===== src/rtl/flow_panel_pkg.sv =====
// flow_panel_pkg: key and switch bit positions shared by the front-panel logic.
// Latency: n/a (constants and a pure helper function).
// Backpressure: n/a.
package flow_panel_pkg;

  // Bit positions within key_n
  localparam int KEY_LOAD  = 1;
  localparam int KEY_STEP  = 2;
  localparam int KEY_SWCLK = 3;

  // Bit positions within sw
  localparam int SW_SPECIAL = 9;
  localparam int SW_TOP     = 8;
  localparam int SW_SCROLL  = 6;
  localparam int SW_LOCK    = 5;

  // Pick the upper or lower status-flag byte for the LED view
  function automatic logic [7:0] flag_byte(input logic top, input logic [15:0] flags);
    return top ? flags[15:8] : flags[7:0];
  endfunction

endpackage


===== src/rtl/front_panel_ctrl_key_debounce.sv =====
// key_debounce: 2-flop synchroniser, stability counter and press-edge detector for one raw key.
// Latency: press_o is high 2+DEBOUNCE_CYCLES clocks after a clean falling key_n_i, for one cycle.
// Backpressure: none; one press_o pulse per accepted idle->pressed transition, none on release.
module key_debounce #(
  parameter int DEBOUNCE_CYCLES = 500000
) (
  input  logic clk_i,
  input  logic rst_i,
  input  logic key_n_i,
  output logic press_o
);

  localparam int CNT_W = $clog2(DEBOUNCE_CYCLES + 1);

  logic [1:0]       sync_q;
  logic             synced;
  logic [CNT_W-1:0] cnt_q, cnt_d;
  logic             deb_q, deb_d;
  logic             prev_q;

  // Synchronise the inverted (active-high "pressed") key level
  always_ff @(posedge clk_i or posedge rst_i) begin
    if (rst_i) sync_q <= 2'b00;
    else       sync_q <= {sync_q[0], ~key_n_i};
  end

  assign synced = sync_q[1];

  // Count consecutive cycles the synced level disagrees with the debounced state
  always_comb begin
    cnt_d = '0;
    deb_d = deb_q;
    if (synced != deb_q) begin
      if (cnt_q == CNT_W'(DEBOUNCE_CYCLES)) deb_d = synced;
      else                                  cnt_d = cnt_q + CNT_W'(1);
    end
  end

  // Debounced state, counter and one-cycle-delayed copy for edge detection
  always_ff @(posedge clk_i or posedge rst_i) begin
    if (rst_i) begin
      cnt_q  <= '0;
      deb_q  <= 1'b0;
      prev_q <= 1'b0;
    end else begin
      cnt_q  <= cnt_d;
      deb_q  <= deb_d;
      prev_q <= deb_q;
    end
  end

  assign press_o = deb_q & ~prev_q;

endmodule


===== src/rtl/front_panel_ctrl.sv =====
// front_panel_ctrl: debounced keys, byte-wise switch register, debug-window select and LED view.
// Latency: key press -> pulse/register update 3+DEBOUNCE_CYCLES clocks; slice and led are combinational.
// Backpressure: none; FRONT_PANEL_AUTOSCROLL_EN adds a timed offset scroll in special mode.
module front_panel_ctrl
  import flow_panel_pkg::*;
#(
  parameter  int SLICE_W         = 16,
  parameter  int NUM_SLICES      = 32,
  parameter  int SW_BYTES        = 2,
  parameter  int DEBOUNCE_CYCLES = 500000,
  parameter  int SCROLL_CYCLES   = 25000000,
  localparam int OFF_W           = $clog2(NUM_SLICES),
  localparam int SWITCH_W        = 8 * SW_BYTES
) (
  input  logic                          clock,
  input  logic                          reset,
  input  logic [9:0]                    sw,
  input  logic [3:0]                    key_n,
  input  logic [NUM_SLICES*SLICE_W-1:0] display,
  input  logic [15:0]                   flags,
  output logic [SLICE_W-1:0]            slice,
  output logic [OFF_W-1:0]              offset,
  output logic [SWITCH_W-1:0]           switch_register,
  output logic                          clock_lock,
  output logic                          user_step,
  output logic                          switch_clock,
  output logic [9:0]                    led
);

  localparam int PTR_W = (SW_BYTES > 1) ? $clog2(SW_BYTES) : 1;

  logic load_press, step_press, swclk_press;
  logic special, top_select, in_range;

  logic [SWITCH_W-1:0] sr_q, sr_d;
  logic [PTR_W-1:0]    ptr_q, ptr_d;
  logic [OFF_W-1:0]    offset_q, offset_d;
  logic                lock_q, lock_d;
  logic                rerr_q, rerr_d;
  logic                step_q, swclk_q;
  logic [7:0]          cur_byte;
  logic                scroll_tick;

  logic [NUM_SLICES-1:0][SLICE_W-1:0] disp_arr;

  // key_n[0] has no function on this board
  logic unused_key0;
  assign unused_key0 = key_n[0];

  key_debounce #(.DEBOUNCE_CYCLES(DEBOUNCE_CYCLES)) u_key_load (
    .clk_i(clock), .rst_i(reset), .key_n_i(key_n[KEY_LOAD]),  .press_o(load_press));
  key_debounce #(.DEBOUNCE_CYCLES(DEBOUNCE_CYCLES)) u_key_step (
    .clk_i(clock), .rst_i(reset), .key_n_i(key_n[KEY_STEP]),  .press_o(step_press));
  key_debounce #(.DEBOUNCE_CYCLES(DEBOUNCE_CYCLES)) u_key_swclk (
    .clk_i(clock), .rst_i(reset), .key_n_i(key_n[KEY_SWCLK]), .press_o(swclk_press));

  assign special    = sw[SW_SPECIAL];
  assign top_select = sw[SW_TOP];
  assign in_range   = ({1'b0, sw[4:0]} < 6'(NUM_SLICES));

`ifdef FRONT_PANEL_AUTOSCROLL_EN
  localparam int SCR_W = $clog2(SCROLL_CYCLES);

  logic             scroll_en;
  logic [SCR_W-1:0] scroll_cnt_q, scroll_cnt_d;

  assign scroll_en   = special & sw[SW_SCROLL];
  assign scroll_tick = scroll_en && (scroll_cnt_q == SCR_W'(SCROLL_CYCLES - 1));

  // Scroll period counter; idle at zero whenever scrolling is off
  always_comb begin
    scroll_cnt_d = scroll_cnt_q + SCR_W'(1);
    if (!scroll_en || scroll_tick) scroll_cnt_d = '0;
  end

  // Scroll counter state
  always_ff @(posedge clock or posedge reset) begin
    if (reset) scroll_cnt_q <= '0;
    else       scroll_cnt_q <= scroll_cnt_d;
  end
`else
  assign scroll_tick = 1'b0;
`endif

  // Normal-mode load writes the byte under the pointer and advances it
  always_comb begin
    sr_d  = sr_q;
    ptr_d = ptr_q;
    if (load_press && !special) begin
      for (int i = 0; i < SW_BYTES; i++) begin
        if (ptr_q == PTR_W'(i)) sr_d[8*i +: 8] = sw[7:0];
      end
      if (ptr_q == PTR_W'(SW_BYTES - 1)) ptr_d = '0;
      else                               ptr_d = ptr_q + PTR_W'(1);
    end
  end

  // Special-mode load sets window, lock and range error; a load beats a scroll tick
  always_comb begin
    offset_d = offset_q;
    lock_d   = lock_q;
    rerr_d   = rerr_q;
    if (scroll_tick) offset_d = offset_q + OFF_W'(1);
    if (load_press && special) begin
      lock_d = sw[SW_LOCK];
      if (in_range) begin
        offset_d = sw[OFF_W-1:0];
        rerr_d   = 1'b0;
      end else begin
        offset_d = offset_q;
        rerr_d   = 1'b1;
      end
    end
  end

  // Panel state and registered key pulses
  always_ff @(posedge clock or posedge reset) begin
    if (reset) begin
      sr_q     <= '0;
      ptr_q    <= '0;
      offset_q <= '0;
      lock_q   <= 1'b0;
      rerr_q   <= 1'b0;
      step_q   <= 1'b0;
      swclk_q  <= 1'b0;
    end else begin
      sr_q     <= sr_d;
      ptr_q    <= ptr_d;
      offset_q <= offset_d;
      lock_q   <= lock_d;
      rerr_q   <= rerr_d;
      step_q   <= step_press;
      swclk_q  <= swclk_press;
    end
  end

  // Byte of the switch register that the next load will overwrite
  always_comb begin
    cur_byte = '0;
    for (int i = 0; i < SW_BYTES; i++) begin
      if (ptr_q == PTR_W'(i)) cur_byte = sr_q[8*i +: 8];
    end
  end

  assign disp_arr = display;
  assign slice    = disp_arr[offset_q];

  assign offset          = offset_q;
  assign switch_register = sr_q;
  assign clock_lock      = lock_q;
  assign user_step       = step_q;
  assign switch_clock    = swclk_q;
  assign led             = {rerr_q, lock_q, special ? flag_byte(top_select, flags) : cur_byte};

endmodule


===== config.mk =====
export PLATFORM = asap7
export DESIGN_NAME = front_panel_ctrl
export DESIGN_NICKNAME = d
export VERILOG_FILES = /design/src/rtl/flow_panel_pkg.sv /design/src/rtl/front_panel_ctrl_key_debounce.sv /design/src/rtl/front_panel_ctrl.sv
export SDC_FILE = /design/constraint.sdc
export NUM_CORES = 1
export LEC_CHECK = 0
export BUFFER_PORTS_ARGS = -buffer_cell BUFx2_ASAP7_75t_R
export CAP_MARGIN = 5
export CORE_ASPECT_RATIO = 1.4
export CORE_MARGIN = 1.5
export CORE_UTILIZATION = 50
export CORNER = BC
export CTS_BUF_LIST = BUFx4_ASAP7_75t_R BUFx8_ASAP7_75t_R
export CTS_CLUSTER_SIZE = 14
export DETAILED_ROUTE_END_ITERATION = 12
export PLACE_DENSITY = 0.85
export SYNTH_ARGS = -nofsm -noshare
export SYNTH_HDL_FRONTEND = slang
export SYNTH_SLANG_ARGS = --single-unit

===== constraint.sdc =====
# times in ps, capacitances in fF
create_clock -name clock -period 358 [get_ports clock]
set_input_delay 71.6 -clock clock [delete_from_list [all_inputs] [get_ports clock]]
set_output_delay 71.6 -clock clock [all_outputs]
set_load 2 [all_outputs]

After elaboration in Yosys (flattened, before gate mapping)
Cells that the tools add are included.
{"block": "totals", "ff_bits": 94, "in_bits": 544, "out_inout_bits": 50, "elab_cells": 61}
{"block": "op_classes", "n_addsub": 4, "order_cmp": 1, "eq_ne": 6, "n_mux": 13, "n_bitwise": 10, "reduce_logical": 8}
{"op": "$mux W19", "n": 6}
{"op": "$bmux W16 S5", "n": 1}
{"op": "$add A19 B1 Y19 const B", "n": 3}
{"op": "$eq A19 B19 Y1 const B", "n": 3}
{"op": "$mux W8", "n": 3}
{"op": "$mux W16", "n": 1}
{"op": "$reduce_and A2 Y1", "n": 5}
{"op": "$not A1 Y1", "n": 7}
{"op": "$lt A5 B6 Y1 const B", "n": 1}
{"op": "$mux W5", "n": 1}
{"op": "$and A1 B1 Y1", "n": 3}
{"op": "$ne A1 B1 Y1", "n": 3}
{"op": "$logic_and A1 B1 Y1", "n": 2}
{"op": "$add A1 B1 Y1 const B", "n": 1}
{"op": "$logic_not A1 Y1", "n": 1}
{"op": "$mux W1", "n": 1}

Logic depth before layout (Yosys ltp)
Gate-level depths: netlist (run 1).
{"block": "depth", "word_depth": 4, "mapped_depth": 7, "depth_no_buf": 5}

Modules after synthesis
A second synthesis (run 1) with hierarchy kept.
{"block": "hier_totals", "hier_cells": 1456, "hier_area_um2": 155.015}
{"mod": "front_panel_ctrl", "instances": 1, "cells_per_inst": 1151, "area_each_um2": 106.201, "seq_area_each_um2": 9.477}
{"mod": "key_debounce at u_key_step ...", "instances": 2, "cells_per_inst": 101, "area_each_um2": 15.965, "seq_area_each_um2": 8.719}
{"mod": "key_debounce at u_key_load", "instances": 1, "cells_per_inst": 103, "area_each_um2": 16.884, "seq_area_each_um2": 8.719}

Worst setup path after synthesis (run 1)
OpenSTA, ideal clock, no wires.
{"block": "synth_path", "kind": "register to output", "start": "reg offset_q[1], in the netlist offset[1]", "end": "out slice[0]", "arrival_time_ps": 184.2, "required_time_ps": 286.4, "setup_slack_ps": 102.2, "path_stages_with_launch": 8, "n_path_buf": 2, "path_cell_list": "DFFASRHQNx1 > INVx1 > BUFx2 > BUFx2 > AO21x1 > OA22x2 > AO21x1 > AND4x1"}
{"block": "synth_via", "elab_chain_len": 2}
{"element": "start, declared", "line": "front_panel_ctrl.sv:37", "text": "logic [OFF_W-1:0] offset_q, offset_d;"}
{"element": "start signal, assigned", "line": "front_panel_ctrl.sv:129", "text": "offset_q <= offset_d;"}
{"element": "$bmux W16 S5", "line": "front_panel_ctrl.sv:146", "text": "assign slice = disp_arr[offset_q];"}
{"element": "$mux W16 (not written as such)", "line": "front_panel_ctrl.sv:146"}
{"element": "end, declared", "line": "front_panel_ctrl.sv:21", "text": "output logic [SLICE_W-1:0] slice,"}
No other way between the ends. The select of a mux whose other input is x is not followed.

Final worst setup path (run 1)
{"block": "layout_path", "start": "reg offset_q[1], in the netlist offset[1]", "end": "out slice[9]"}
The elaborated chain is that of the path after synthesis.

==> results of run 1 <==
==> cell type report <==
type	instances	area (sq um)
Clock buffer	10	1.02
Clock inverter	6	0.758
Fill cell	1689	87.9
Inverter	48	2.14
Multi-Input combinational cell	1016	99.6
Sequential cell	94	35.6
Tap cell	146	4.26
Tie cell	95	4.16
Timing Repair Buffer	621	46.6
==> state kept, by name (all words and copies together) (netlist names) <==
signal,count
u_key_load.cnt_q,19
u_key_step.cnt_q,19
u_key_swclk.cnt_q,19
switch_register,16
offset,5
u_key_load.sync_q,2
u_key_step.sync_q,2
u_key_swclk.sync_q,2
clock_lock,1
ptr_q,1
switch_clock,1
u_key_load.deb_q,1
u_key_load.prev_q,1
u_key_step.deb_q,1
u_key_step.prev_q,1
u_key_swclk.deb_q,1
u_key_swclk.prev_q,1
user_step,1
==> layout by cell type (no fill, tap or decap), drive strengths merged, types with 3 or more instances in the layout <==
cell	instances
OR2	15
OAI21	9
NAND2	66
AND4	19
OA211	9
AOI21	3
XOR2	12
DFFASRHQN	94
OA21	24
OR3	25
TIEHI	94
BUF	631
OR5	7
AO21	352
OA22	128
OR4	15
AND3	46
AND2	279
INV	53
==> worst max-delay path, cell delays in order, from the launching register on <==
cell	delay, ps
DFFASRHQNx1_ASAP7_75t_R	48
BUFx6f_ASAP7_75t_R	21
BUFx6f_ASAP7_75t_R	17
AND2x2_ASAP7_75t_R	37
AO21x1_ASAP7_75t_R	16
OA22x2_ASAP7_75t_R	19
AO21x1_ASAP7_75t_R	17
AND4x1_ASAP7_75t_R	16
BUFx2_ASAP7_75t_R	18
==> per-layer routing <==
layer	vias to the layer above	share of wire, %	GRT usage, %
M3	1499	44	31.4
M2	7724	28	32.5
M5	6	8.0	7.02
M4	360	19	10.4
M6	2	0.12	0
M1	5617	-	-
M7	-	0	0
==> power by group through the flow <==
stage / combinational, uW / clock [uW] / sequential, uW
final: 512 / 224 / 247
after global routing: 530 / 232 / 247
after CTS: 504 / 222 / 247
after global placement: 499 / 0 / 254
after floorplan: 318 / 0 / 253
after detailed placement: 502 / 0 / 254
==> kinds of logic after synthesis <==
group                  Yosys count  share of synthesized area (%)
buffers and inverters          146                           6.42
other                            2                         0.0606
AND/OR/NAND/NOR                477                           29.6
flip-flops                      94                           24.7
XOR/XNOR                        14                           1.56
AO/OA/AOI/OAI                  525                           37.7
==> through the flow <==
step / total power (uW) / instance area, sq um / TNS, ps / std cells
6_report: 982 / 194 / -86.6 / 2036
5_1_grt: 1010 / 194 / -80.8 / 2036
4_1_cts: 972 / 193 / 0 / 2030
3_5_place_dp: 756 / 191 / 0 / 2014
3_3_place_gp: 753 / 191 / 0 / 2014
2_1_floorplan: 572 / 148 / 0 / 1351
==> cells in the mapped netlist <==
cell type,n
AND2x4_ASAP7_75t_R,1
OAI21x1_ASAP7_75t_R,9
BUFx2_ASAP7_75t_R,97
AND3x1_ASAP7_75t_R,44
AOI21x1_ASAP7_75t_R,3
AND4x1_ASAP7_75t_R,19
OA211x2_ASAP7_75t_R,9
XNOR2x2_ASAP7_75t_R,2
DFFASRHQNx1_ASAP7_75t_R,94
AO21x1_ASAP7_75t_R,352
INVx1_ASAP7_75t_R,48
AND5x1_ASAP7_75t_R,2
NAND2x1_ASAP7_75t_R,66
AND3x2_ASAP7_75t_R,2
OR3x1_ASAP7_75t_R,25
OR4x1_ASAP7_75t_R,15
OR2x2_ASAP7_75t_R,15
TIEHIx1_ASAP7_75t_R,1
NOR2x1_ASAP7_75t_R,2
TIELOx1_ASAP7_75t_R,1
XOR2x2_ASAP7_75t_R,12
OR5x1_ASAP7_75t_R,6
NAND3x1_ASAP7_75t_R,1
OA22x2_ASAP7_75t_R,128
OR5x2_ASAP7_75t_R,1
OA21x2_ASAP7_75t_R,24
BUFx3_ASAP7_75t_R,1
AND2x2_ASAP7_75t_R,278
==> final timing paths <==
check / from / end / slack, ps / depth (start not counted)
worst max-delay path: offset[1] / slice[9] / -10 / 8
max in group asynchronous: reset / u_key_step.cnt_q[18] / 271 / 3
worst min-delay path: key_n[2] / u_key_step.sync_q[0] / 23 / 2
worst max register to register: u_key_load.cnt_q[0] / u_key_load.cnt_q[16] / 114 / 5
min in group asynchronous: reset / u_key_swclk.sync_q[0] / 48 / 3
worst min register to register: u_key_step.sync_q[0] / u_key_step.sync_q[1] / 29 / 1
==> repair_timing <==
item / in CTS / in global routing
resized for setup: 0 / 15
endpoints found under the setup margin: 0 / 16
hold endpoints to repair: 0 / 0
setup buffers: 0 / 4
==> impl_metrics.prom, run 1 <==
# TYPE chip_impl_metric gauge
chip_impl_metric{name="maxSlewHeadroom",unit="%"} 56.1
chip_impl_metric{name="avgSynthCellArea",unit="sq um"} 0.115
chip_impl_info{name="critical_setup_path_kind",value="flop to primary output"} 1
chip_impl_metric{name="detailroute.wirelength.m4",unit="mm"} 1.12
chip_impl_metric{name="p_clk_share",unit="%"} 22.8
chip_impl_metric{name="floorplan.die.width",unit="um"} 17.4
chip_impl_metric{name="final_util",unit="%"} 68.8
chip_impl_metric{name="leak",unit="uW"} 0.114
chip_impl_metric{name="detail-route-antenna-nets",unit=""} 0
chip_impl_metric{name="grt_use_total",unit="%"} 16.5
chip_impl_metric{name="yosys.area.top_type_share",unit="%"} 24.7
chip_impl_info{name="synth_area_leaders",value="DFFASRHQNx1_ASAP7_75t_R 25%, AO21x1_ASAP7_75t_R 21%, AND2x2_ASAP7_75t_R 17%"} 1
chip_impl_metric{name="wl_per_cell",unit="um"} 2.87
chip_impl_metric{name="tritoncts_num_sinks",unit=""} 94
chip_impl_metric{name="post_route_drc",unit=""} 0
chip_impl_metric{name="min_period_over_period",unit="%"} 103
chip_impl_metric{name="dieHeight",unit="um"} 23.1
chip_impl_metric{name="syn2layout_area_growth",unit="%"} 34.6
chip_impl_metric{name="routedLengthm2",unit="mm"} 1.66
chip_impl_metric{name="comb_power_share",unit="%"} 52.1
chip_impl_metric{name="final_nets",unit=""} 2429
chip_impl_info{name="status",value="finished with violations"} 1
chip_impl_metric{name="switching_power_summed_over_all_nets",unit="uW"} 363
chip_impl_info{name="worst_setup_path_end_kind",value="primary output"} 1
chip_impl_metric{name="path_max_fanout",unit=""} 62
chip_impl_metric{name="yosys_warnings",unit=""} 1
chip_impl_metric{name="crit_required",unit="ps"} 286
chip_impl_metric{name="dr_total_vias",unit=""} 15200
chip_impl_metric{name="final.min_clock_period",unit="ps"} 368
chip_impl_metric{name="clock_transition_time_at_the_flip_flop_clock_pins_of_the_worst_setup_and_hold_paths",unit="ps"} 22
chip_impl_metric{name="initial_utilization",unit="%"} 51.1
chip_impl_metric{name="portBuffers",unit=""} 591
chip_impl_metric{name="post-place-ws",unit="ps"} 56.5
chip_impl_metric{name="mapped_cell_area",unit="sq um"} 144
chip_impl_metric{name="timing.max_cap.violations",unit=""} 0
chip_impl_metric{name="grt-ovfl-total",unit=""} 0
chip_impl_info{name="worstHoldPathType",value="primary input to flop"} 1
chip_impl_metric{name="grt_start_max_net_pins",unit=""} 95
chip_impl_metric{name="power.sequential.fraction",unit="%"} 25.1
chip_impl_metric{name="num_io_pins",unit=""} 594
chip_impl_metric{name="number_of_rows_created_at_floorplan",unit=""} 73
chip_impl_metric{name="max-clock-path-buffers",unit=""} 2
chip_impl_metric{name="antenna-diode-count",unit=""} 0
chip_impl_metric{name="final_max_slew_viol_count",unit=""} 0
chip_impl_metric{name="cts_inserted_buffers",unit=""} 9
chip_impl_metric{name="powerDensity",unit="nW/um^2"} 5060
chip_impl_metric{name="cts_max_level",unit=""} 3
chip_impl_metric{name="post_route_cells_drive_above_1_share",unit="%"} 58.8
chip_impl_info{name="violated_checks",value="setup timing"} 1
chip_impl_metric{name="core_region_area",unit="sq um"} 282
chip_impl_metric{name="vias_in_the_first_global_route",unit=""} 14000
chip_impl_metric{name="slew_worst_pin",unit="ps"} 141
chip_impl_metric{name="synthCells",unit=""} 1258
chip_impl_metric{name="dp_hpwl",unit="mm"} 4.86
chip_impl_metric{name="m3WireLength",unit="mm"} 2.58
chip_impl_metric{name="setup_viol_count_final",unit=""} 13
chip_impl_info{name="timing.critical_path.from_type",value="flop"} 1
chip_impl_metric{name="hold-worst-slack",unit="ps"} 22.8
chip_impl_metric{name="hold_violations",unit=""} 0
chip_impl_metric{name="post_cts_hold_buffer_count",unit=""} 0
chip_impl_metric{name="fmax",unit="GHz"} 2.72
chip_impl_metric{name="cell_internal_pwr",unit="uW"} 619
chip_impl_metric{name="dieArea",unit="sq um"} 401
chip_impl_metric{name="clk-insertion-delay-late",unit="ps"} 49
chip_impl_info{name="synthDominantAreaCellType",value="DFFASRHQNx1_ASAP7_75t_R"} 1
chip_impl_metric{name="detail_route.vias_per_cell",unit=""} 7.47
chip_impl_metric{name="grt_first_pass_wirelength",unit="mm"} 8.25
chip_impl_metric{name="worst_ir_drop_vdd",unit="mV"} 2.33
chip_impl_metric{name="drt_wl_total",unit="mm"} 5.85
chip_impl_info{name="clk_root_buffer_cell",value="BUFx4_ASAP7_75t_R"} 1
chip_impl_info{name="cts_tree",value="done"} 1
chip_impl_metric{name="post_synth_num_cell_types",unit=""} 28
chip_impl_metric{name="data_arrival_time_of_the_critical_path",unit="ps"} 297
chip_impl_metric{name="drtPass1Iterations",unit=""} 4
chip_impl_metric{name="place.gp.congestion",unit=""} 0.632
chip_impl_metric{name="skew",unit="ps"} 3.67
chip_impl_metric{name="finalWorstSetupSlack",unit="ps"} -10.2
chip_impl_metric{name="detailedRoute.firstIterationViolations",unit=""} 452
chip_impl_metric{name="power.switching_fraction",unit="%"} 37.0
chip_impl_metric{name="yosys_register_bits",unit=""} 94
chip_impl_metric{name="yosysSeqAreaShare",unit="%"} 24.7
Note: power is estimated with default switching activity, not from simulation.
==> inputs of run 2 (changes only) <==
--- a/config.mk
+++ b/config.mk
@@ -14,7 +14,9 @@
 export CTS_BUF_LIST = BUFx4_ASAP7_75t_R BUFx8_ASAP7_75t_R
 export CTS_CLUSTER_SIZE = 14
 export DETAILED_ROUTE_END_ITERATION = 12
-export PLACE_DENSITY = 0.85
+export PLACE_DENSITY = 0.84
 export SYNTH_ARGS = -nofsm -noshare
 export SYNTH_HDL_FRONTEND = slang
+export SYNTH_HIERARCHICAL = 1
+export SYNTH_MINIMUM_KEEP_SIZE = 0
 export SYNTH_SLANG_ARGS = --single-unit
==> run 2 against run 1 <==
Compared with the run above: sequential cell count did not move; the flow still finishes with violations (setup timing); power decreased by 21%; synthesized cell count increased by 16%; clock-buffer cell count shrank 1; setup slack better by 6.7 ps; via count rose by 10%; sequential share of layout area shrank 1.6 points; combinational power is 42% lower; die area is 6.3% higher; clock skew up 0.12 ps.
==> impl_metrics.prom, run 2 <==
# TYPE chip_impl_metric gauge
chip_impl_info{name="status",value="finished with violations"} 1
chip_impl_info{name="violated_checks",value="setup timing"} 1
chip_impl_metric{name="mapped_cell_area",unit="sq um"} 155
chip_impl_metric{name="fin_area",unit="sq um"} 213
chip_impl_metric{name="drtPass1Iterations",unit=""} 6
chip_impl_metric{name="rr_worst_depth",unit=""} 3
chip_impl_metric{name="core_region_area",unit="sq um"} 305
chip_impl_metric{name="cts_max_level",unit=""} 3
chip_impl_metric{name="critical_path_cell_count",unit=""} 6
chip_impl_info{name="crit_chain",value="BUFx6f > AND2x4 > OA211x2 > OR4x1 > AOI221x1 > BUFx3"} 1
chip_impl_info{name="critical_setup_path_kind",value="flop to primary output"} 1
chip_impl_metric{name="grt_use_total",unit="%"} 16.2
chip_impl_metric{name="post_route_drc",unit=""} 0
chip_impl_metric{name="post-place-cells",unit=""} 2206
chip_impl_info{name="synth_area_leaders",value="DFFASRHQNx1_ASAP7_75t_R 23%, OA211x2_ASAP7_75t_R 20%, NAND2x1_ASAP7_75t_R 17%"} 1
chip_impl_metric{name="synthCells",unit=""} 1456
chip_impl_info{name="worst_setup_path_end_kind",value="primary output"} 1
chip_impl_metric{name="drt_wl_total",unit="mm"} 6.30
chip_impl_metric{name="maxSlewHeadroom",unit="%"} 51.2
chip_impl_metric{name="post_synth_num_cell_types",unit=""} 41
chip_impl_metric{name="crit_required",unit="ps"} 286
chip_impl_metric{name="slew_worst_pin",unit="ps"} 156
chip_impl_info{name="synthDominantAreaCellType",value="DFFASRHQNx1_ASAP7_75t_R"} 1
chip_impl_metric{name="totalNegativeSetupSlack",unit="ps"} -4.61
chip_impl_metric{name="final.min_clock_period",unit="ps"} 361
chip_impl_metric{name="final_nets",unit=""} 2643
chip_impl_metric{name="async_reset_ff_share",unit="%"} 100
chip_impl_metric{name="tritoncts_num_sinks",unit=""} 94
chip_impl_metric{name="detail-route-antenna-nets",unit=""} 0
chip_impl_metric{name="grt-ovfl-total",unit=""} 0
chip_impl_metric{name="syn2layout_area_growth",unit="%"} 37.3
chip_impl_metric{name="clk-insertion-delay-late",unit="ps"} 50
chip_impl_metric{name="multiInputGateArea",unit="sq um"} 97.2
chip_impl_info{name="yosys.cell_count.top_type",value="INVx1_ASAP7_75t_R"} 1
chip_impl_metric{name="fmax",unit="GHz"} 2.77
chip_impl_metric{name="number_of_rows_created_at_floorplan",unit=""} 76
chip_impl_metric{name="hold_violations",unit=""} 0
chip_impl_metric{name="yosysSeqAreaShare",unit="%"} 23.0
chip_impl_metric{name="timing.max_cap.violations",unit=""} 0
chip_impl_info{name="worstHoldPathType",value="primary input to flop"} 1
chip_impl_metric{name="fill_cells",unit=""} 1605
chip_impl_metric{name="hold-path-cell-count",unit=""} 2
chip_impl_metric{name="report.power.total",unit="uW"} 779
chip_impl_metric{name="data_arrival_time_of_the_critical_path",unit="ps"} 290
chip_impl_metric{name="dp_hpwl",unit="mm"} 4.97
chip_impl_metric{name="yosys_warnings",unit=""} 35
chip_impl_metric{name="detail_route.vias_per_cell",unit=""} 7.41
chip_impl_metric{name="avgSynthCellArea",unit="sq um"} 0.106
chip_impl_metric{name="vias_in_the_first_global_route",unit=""} 15000
chip_impl_metric{name="finalWorstSetupSlack",unit="ps"} -3.47
chip_impl_info{name="reg_top3",value="u_key_load/cnt_q: 19 flops, u_key_step/cnt_q: 19 flops, u_key_swclk/cnt_q: 19 flops"} 1
chip_impl_metric{name="place.gp.congestion",unit=""} 0.631
chip_impl_info{name="final_common_cell",value="BUFx2_ASAP7_75t_R"} 1
chip_impl_metric{name="clock_transition_time_at_the_flip_flop_clock_pins_of_the_worst_setup_and_hold_paths",unit="ps"} 23
chip_impl_metric{name="final_max_slew_viol_count",unit=""} 0
chip_impl_metric{name="worst_ir_drop_vdd",unit="mV"} 2.20
chip_impl_metric{name="dieHeight",unit="um"} 23.8
chip_impl_metric{name="seq_area",unit="sq um"} 35.6
chip_impl_metric{name="antenna-diode-count",unit=""} 0
chip_impl_metric{name="dieArea",unit="sq um"} 426
chip_impl_metric{name="worst_path_largest_cell_delay",unit="ps"} 52
chip_impl_metric{name="leak",unit="uW"} 0.144
chip_impl_metric{name="min_period_over_period",unit="%"} 101
chip_impl_metric{name="powerDensity",unit="nW/um^2"} 3660
chip_impl_metric{name="post_cts_hold_buffer_count",unit=""} 0
chip_impl_metric{name="dpl-instance-area",unit="sq um"} 201
chip_impl_metric{name="wl_per_cell",unit="um"} 2.79
chip_impl_metric{name="yosys.area.top_type_share",unit="%"} 23.0
chip_impl_metric{name="grt_first_pass_wirelength",unit="mm"} 8.59
chip_impl_metric{name="grt_start_max_net_pins",unit=""} 76
chip_impl_info{name="cp_slowest_cell",value="DFFASRHQNx1_ASAP7_75t_R"} 1
chip_impl_info{name="worst_path_dominant_cell_family",value="compound AO/OA/AOI/OAI gates"} 1
chip_impl_metric{name="detailedRoute.firstIterationViolations",unit=""} 379
chip_impl_metric{name="finish.cell_count_without_fillers",unit=""} 2256
chip_impl_metric{name="crit_buf_inv",unit=""} 2
chip_impl_metric{name="yosys_register_bits",unit=""} 94
chip_impl_metric{name="path_max_fanout",unit=""} 32
chip_impl_info{name="clk_root_buffer_cell",value="BUFx4_ASAP7_75t_R"} 1
chip_impl_metric{name="post_route_cells_drive_above_1_share",unit="%"} 49.8
chip_impl_info{name="unrepaired_setup_endpoints_after_global_routing",value="true"} 1
chip_impl_metric{name="portBuffers",unit=""} 591
chip_impl_metric{name="num_io_pins",unit=""} 594
chip_impl_info{name="cts_tree",value="done"} 1
chip_impl_metric{name="initial_utilization",unit="%"} 50.9
chip_impl_metric{name="cts_inserted_buffers",unit=""} 9
chip_impl_metric{name="setup_viol_count_final",unit=""} 2
chip_impl_info{name="timing.critical_path.from_type",value="flop"} 1
chip_impl_info{name="synth_commonest_cells",value="311 x INVx1_ASAP7_75t_R, 306 x NAND2x1_ASAP7_75t_R, 264 x OA211x2_ASAP7_75t_R, 94 x DFFASRHQNx1_ASAP7_75t_R, 83 x OR3x1_ASAP7_75t_R"} 1
chip_impl_metric{name="floorplan.die.width",unit="um"} 17.9
chip_impl_info{name="dominantRegCellSynth",value="DFFASRHQNx1_ASAP7_75t_R"} 1
chip_impl_metric{name="max-clock-path-buffers",unit=""} 2
chip_impl_metric{name="skew",unit="ps"} 3.79
chip_impl_metric{name="dr_total_vias",unit=""} 16700
chip_impl_info{name="most-common-layout-cells",value="576 x BUFx2_ASAP7_75t_R, 311 x INVx1_ASAP7_75t_R, 306 x NAND2x1_ASAP7_75t_R, 264 x OA211x2_ASAP7_75t_R"} 1
## run 2: worst reg2reg max path: stages, from the launching register on
cell and delay, ps:
DFFASRHQNx1_ASAP7_75t_R 103, OR3x1_ASAP7_75t_R 80, NAND2x1_ASAP7_75t_R 23, OA21x2_ASAP7_75t_R 18
## run 2: stage by stage
stage                     hold slack, ps  utilization (%)  setup WS, ps
final                               21.0             69.8         -3.47
after global routing                18.6             69.8         -5.87
after CTS                           21.8             68.2         0.776
after detailed placement            31.3             66.1          27.7
after global placement              31.1             66.1          30.7
after floorplan                     30.8                -          94.5
## run 2: kinds of logic after synthesis
| logic type | Yosys count | share of synthesized area [%] |
|---|---|---|
| simple gates | 553 | 32.2 |
| buf+inv | 422 | 14.6 |
| compound gates | 364 | 28.2 |
| flops | 94 | 23.0 |
| xor+xnor | 18 | 1.88 |
| other cells | 5 | 0.141 |
## run 2: metal layers
layer,vias up,global-route usage [%],wire [um]
M1,6109,-,-
M2,8415,31.2,1760
M3,1838,31.0,2740
M4,366,10.0,1200
M5,0,7.82,594
M6,0,0,0
M7,-,0,0
## run 2: layout make-up
class	instances	area share, %
repair inverters	1	0.0480
well taps	152	2.08
repair buffers	647	26.0
flip-flops and latches	94	16.7
clock inverters	7	0.514
tie cells	95	1.95
inverters	314	6.52
multi-input cells	937	45.7
clock buffers	9	0.432
## run 2: where the power goes
group	switching [uW]	internal (uW)
clock	152	75.4
combinational	123	172
sequential	7.45	249
total	283	497
## run 2: worst paths after layout
check,startpoint,endpoint,slack [ps]
hold / removal,key_n[3],u_key_swclk/sync_q[0],21
hold reg to reg,u_key_step/sync_q[0],u_key_step/sync_q[1],30
setup reg to reg,ptr_q,switch_register[13],122
max in group asynchronous,reset,switch_register[7],269
min in group asynchronous,reset,u_key_load/sync_q[0],55
setup / recovery,offset[0],slice[1],-3
## run 2: timing repair
item                                   in CTS  in global routing
resized for setup                          34                 62
endpoints found under the hold margin       0                  0
setup endpoints to repair                  16                 16
pin swaps                                   0                 23
cloned                                     11                 15
setup buffers                               8                  2
==> inputs of run 3 (changes only) <==
--- a/config.mk
+++ b/config.mk
@@ -7,14 +7,13 @@
 export LEC_CHECK = 0
 export BUFFER_PORTS_ARGS = -buffer_cell BUFx2_ASAP7_75t_R
 export CAP_MARGIN = 5
-export CORE_ASPECT_RATIO = 1.4
-export CORE_MARGIN = 1.5
-export CORE_UTILIZATION = 50
+export CORE_AREA = 0.8 0.8 19.6 19.8
 export CORNER = BC
 export CTS_BUF_LIST = BUFx4_ASAP7_75t_R BUFx8_ASAP7_75t_R
 export CTS_CLUSTER_SIZE = 14
 export DETAILED_ROUTE_END_ITERATION = 12
-export PLACE_DENSITY = 0.84
+export DIE_AREA = 0 0 20.4 20.6
+export PLACE_DENSITY = 0.76
 export SYNTH_ARGS = -nofsm -noshare
 export SYNTH_HDL_FRONTEND = slang
 export SYNTH_HIERARCHICAL = 1
==> run 3 against run 2 <==
Compared with the run above: the flow still finishes with violations (setup timing); die area fell by 1.4%; clock-buffer cell count grew 2; worst hold slack about the same; sequential power about the same; clock power rose by 3%; sequential cell count is the same; combinational power is essentially flat; critical endpoint is now slice[15]; largest cell class unchanged.
==> impl_metrics.prom, run 3 (same netlist as run 2, synthesis figures left out) <==
# TYPE chip_impl_metric gauge
chip_impl_info{name="status",value="finished with violations"} 1
chip_impl_info{name="violated_checks",value="setup timing"} 1
chip_impl_metric{name="timing.max_cap.violations",unit=""} 0
chip_impl_info{name="origin_of_the_worst_min_delay_path",value="key_n[2]"} 1
chip_impl_metric{name="num_io_pins",unit=""} 594
chip_impl_info{name="worst_setup_path_end_kind",value="primary output"} 1
chip_impl_metric{name="antenna-diode-count",unit=""} 0
chip_impl_info{name="most-common-layout-cells",value="579 x BUFx2_ASAP7_75t_R, 311 x INVx1_ASAP7_75t_R, 305 x NAND2x1_ASAP7_75t_R, 264 x OA211x2_ASAP7_75t_R"} 1
chip_impl_metric{name="grt_use_total",unit="%"} 15.8
chip_impl_metric{name="dr_total_vias",unit=""} 16700
chip_impl_metric{name="max-clock-path-buffers",unit=""} 2
chip_impl_metric{name="drtPass1Iterations",unit=""} 8
chip_impl_metric{name="worst_ir_drop_vdd",unit="mV"} 2.53
chip_impl_metric{name="crit_required",unit="ps"} 286
chip_impl_metric{name="min_period_over_period",unit="%"} 104
chip_impl_metric{name="detail_route.vias_per_cell",unit=""} 7.43
chip_impl_metric{name="maxSlewHeadroom",unit="%"} 50.5
chip_impl_metric{name="syn2layout_area_growth",unit="%"} 35.1
chip_impl_metric{name="dpl-instance-area",unit="sq um"} 200
chip_impl_metric{name="grt_first_pass_wirelength",unit="mm"} 8.26
chip_impl_info{name="unrepaired_setup_endpoints_after_global_routing",value="true"} 1
chip_impl_info{name="cts_tree",value="done"} 1
chip_impl_info{name="critical_setup_path_kind",value="flop to primary output"} 1
chip_impl_metric{name="dieHeight",unit="um"} 20.6
chip_impl_metric{name="post_route_drc",unit=""} 0
chip_impl_metric{name="number_of_rows_created_at_floorplan",unit=""} 70
chip_impl_metric{name="data_arrival_time_of_the_critical_path",unit="ps"} 300
chip_impl_metric{name="cts_max_level",unit=""} 3
chip_impl_metric{name="r2r_setup_slack",unit="ps"} 119
chip_impl_metric{name="post_route_cells_drive_above_1_share",unit="%"} 49.9
chip_impl_metric{name="final_nets",unit=""} 2648
chip_impl_metric{name="wl_per_cell",unit="um"} 2.67
chip_impl_metric{name="detailedRoute.firstIterationViolations",unit=""} 444
chip_impl_info{name="reg_top3",value="u_key_load/cnt_q: 19 flops, u_key_step/cnt_q: 19 flops, u_key_swclk/cnt_q: 19 flops"} 1
chip_impl_metric{name="leak",unit="uW"} 0.137
chip_impl_metric{name="portBuffers",unit=""} 591
chip_impl_info{name="timing.critical_path.from_type",value="flop"} 1
chip_impl_metric{name="hold-path-cell-count",unit=""} 2
chip_impl_info{name="rr_startpoint",value="ptr_q"} 1
chip_impl_metric{name="fin_area",unit="sq um"} 209
chip_impl_metric{name="grt-ovfl-total",unit=""} 0
chip_impl_metric{name="core_region_area",unit="sq um"} 354
chip_impl_metric{name="floorplan.die.width",unit="um"} 20.4
chip_impl_metric{name="detail-route-antenna-nets",unit=""} 0
chip_impl_info{name="regToRegEndpoint",value="switch_register[8]"} 1
chip_impl_metric{name="fmax",unit="GHz"} 2.69
chip_impl_info{name="worstHoldPathType",value="primary input to flop"} 1
chip_impl_metric{name="final_util",unit="%"} 59.1
chip_impl_metric{name="final_max_slew_viol_count",unit=""} 0
chip_impl_metric{name="cts_inserted_buffers",unit=""} 9
chip_impl_metric{name="setup_viol_count_final",unit=""} 9
chip_impl_info{name="clk_root_buffer_cell",value="BUFx4_ASAP7_75t_R"} 1
chip_impl_metric{name="grt_start_max_net_pins",unit=""} 78
chip_impl_metric{name="clock_transition_time_at_the_flip_flop_clock_pins_of_the_worst_setup_and_hold_paths",unit="ps"} 23
chip_impl_metric{name="vias_in_the_first_global_route",unit=""} 15000
chip_impl_metric{name="dieArea",unit="sq um"} 420
chip_impl_metric{name="final.min_clock_period",unit="ps"} 371
chip_impl_info{name="hold_path_end",value="u_key_step/sync_q[0]"} 1
chip_impl_metric{name="hold_violations",unit=""} 0
chip_impl_metric{name="post-place-ws",unit="ps"} 24.5
chip_impl_info{name="final_common_cell",value="BUFx2_ASAP7_75t_R"} 1
chip_impl_metric{name="skew",unit="ps"} 4.91
chip_impl_metric{name="finalWorstSetupSlack",unit="ps"} -13.2
chip_impl_metric{name="dp_hpwl",unit="mm"} 4.75
chip_impl_metric{name="place.gp.congestion",unit=""} 0.665
chip_impl_metric{name="slew_worst_pin",unit="ps"} 158
chip_impl_metric{name="drt_wl_total",unit="mm"} 6.00
chip_impl_metric{name="initial_utilization",unit="%"} 43.8
chip_impl_metric{name="tritoncts_num_sinks",unit=""} 94
chip_impl_metric{name="path_max_fanout",unit=""} 22
chip_impl_metric{name="rr_worst_depth",unit=""} 3
chip_impl_metric{name="post_cts_hold_buffer_count",unit=""} 0
chip_impl_metric{name="powerDensity",unit="nW/um^2"} 3760
chip_impl_metric{name="clk-insertion-delay-late",unit="ps"} 51
[run 3: cell count changes in the layout (fill, tap and decap cells not counted), moves of 2 or more]
cell	delta
BUFx16f_ASAP7_75t_R	-10
BUFx2_ASAP7_75t_R	+3
BUFx24_ASAP7_75t_R	-3
BUFx3_ASAP7_75t_R	+12
BUFx4_ASAP7_75t_R	+2
BUFx4f_ASAP7_75t_R	+4
BUFx6f_ASAP7_75t_R	-2
[run 3: layer usage]
| layer | track usage, % | share of wire [%] | wire, um | vias to the layer above |
|---|---|---|---|---|
| M2 | 35.4 | 33 | 1960 | 8526 |
| M5 | 6.67 | 6.8 | 409 | 4 |
| M7 | 0 | 0 | 0 | - |
| M4 | 8.22 | 18 | 1090 | 370 |
| M3 | 28.0 | 42 | 2530 | 1687 |
| M6 | 0 | 0.12 | 7 | 0 |
| M1 | - | - | - | 6121 |
[run 3: critical path, stage by stage, from the launching register on]
cell	delay, ps
DFFASRHQNx1_ASAP7_75t_R	53
BUFx3_ASAP7_75t_R	19
INVx3_ASAP7_75t_R	9
BUFx12f_ASAP7_75t_R	16
OA211x2_ASAP7_75t_R	39
OR3x1_ASAP7_75t_R	24
AO33x2_ASAP7_75t_R	33
AOI221x1_ASAP7_75t_R	20
BUFx3_ASAP7_75t_R	22
[run 3: how the worst max path moves through the flow]
stage	start	to	slack, ps	cells after the start
after detailed placement	offset[2]	slice[15]	25	7
after global routing	offset[2]	slice[15]	-18	8
final	offset[2]	slice[15]	-13	8
after floorplan	offset[2]	slice[7]	95	7
after CTS	offset[1]	slice[1]	-1	9
after global placement	offset[2]	slice[15]	26	7
[run 3: timing repair]
| item | CTS | global route |
|---|---|---|
| endpoints found under the setup margin | 16 | 16 |
| setup buffers | 5 | 14 |
| pin swaps | 4 | 10 |
| resized for setup | 50 | 37 |
| cloned | 3 | 14 |
[run 3: final cells by class]
class / count / area [sq um]
sequential: 94 / 35.6
clock inverter: 5 / 0.700
tap: 140 / 4.08
tie: 95 / 4.16
timing repair inverter: 1 / 0.0875
clock buffer: 11 / 1.20
inverter: 314 / 13.9
fill: 2016 / 145
multi-input combinational: 937 / 97.2
timing repair buffer: 652 / 52.5
[run 3: per-stage QoR]
step                total power, uW  setup TNS (ps)  instances  hold slack (ps)
CTS                             786           -3.49       2221             22.0
global route                    813            -140       2249             20.2
global placement                556               0       2197             31.1
finish                          788           -36.7       2249             21.0
detailed placement              557               0       2197             31.2
floorplan                       384               0       1546             30.8
[run 3: where the power goes]
| part | internal (uW) | total (uW) | switching [uW] |
|---|---|---|---|
| clock | 90.2 | 235 | 144 |
| combinational | 172 | 296 | 125 |
| sequential | 250 | 257 | 7.65 |
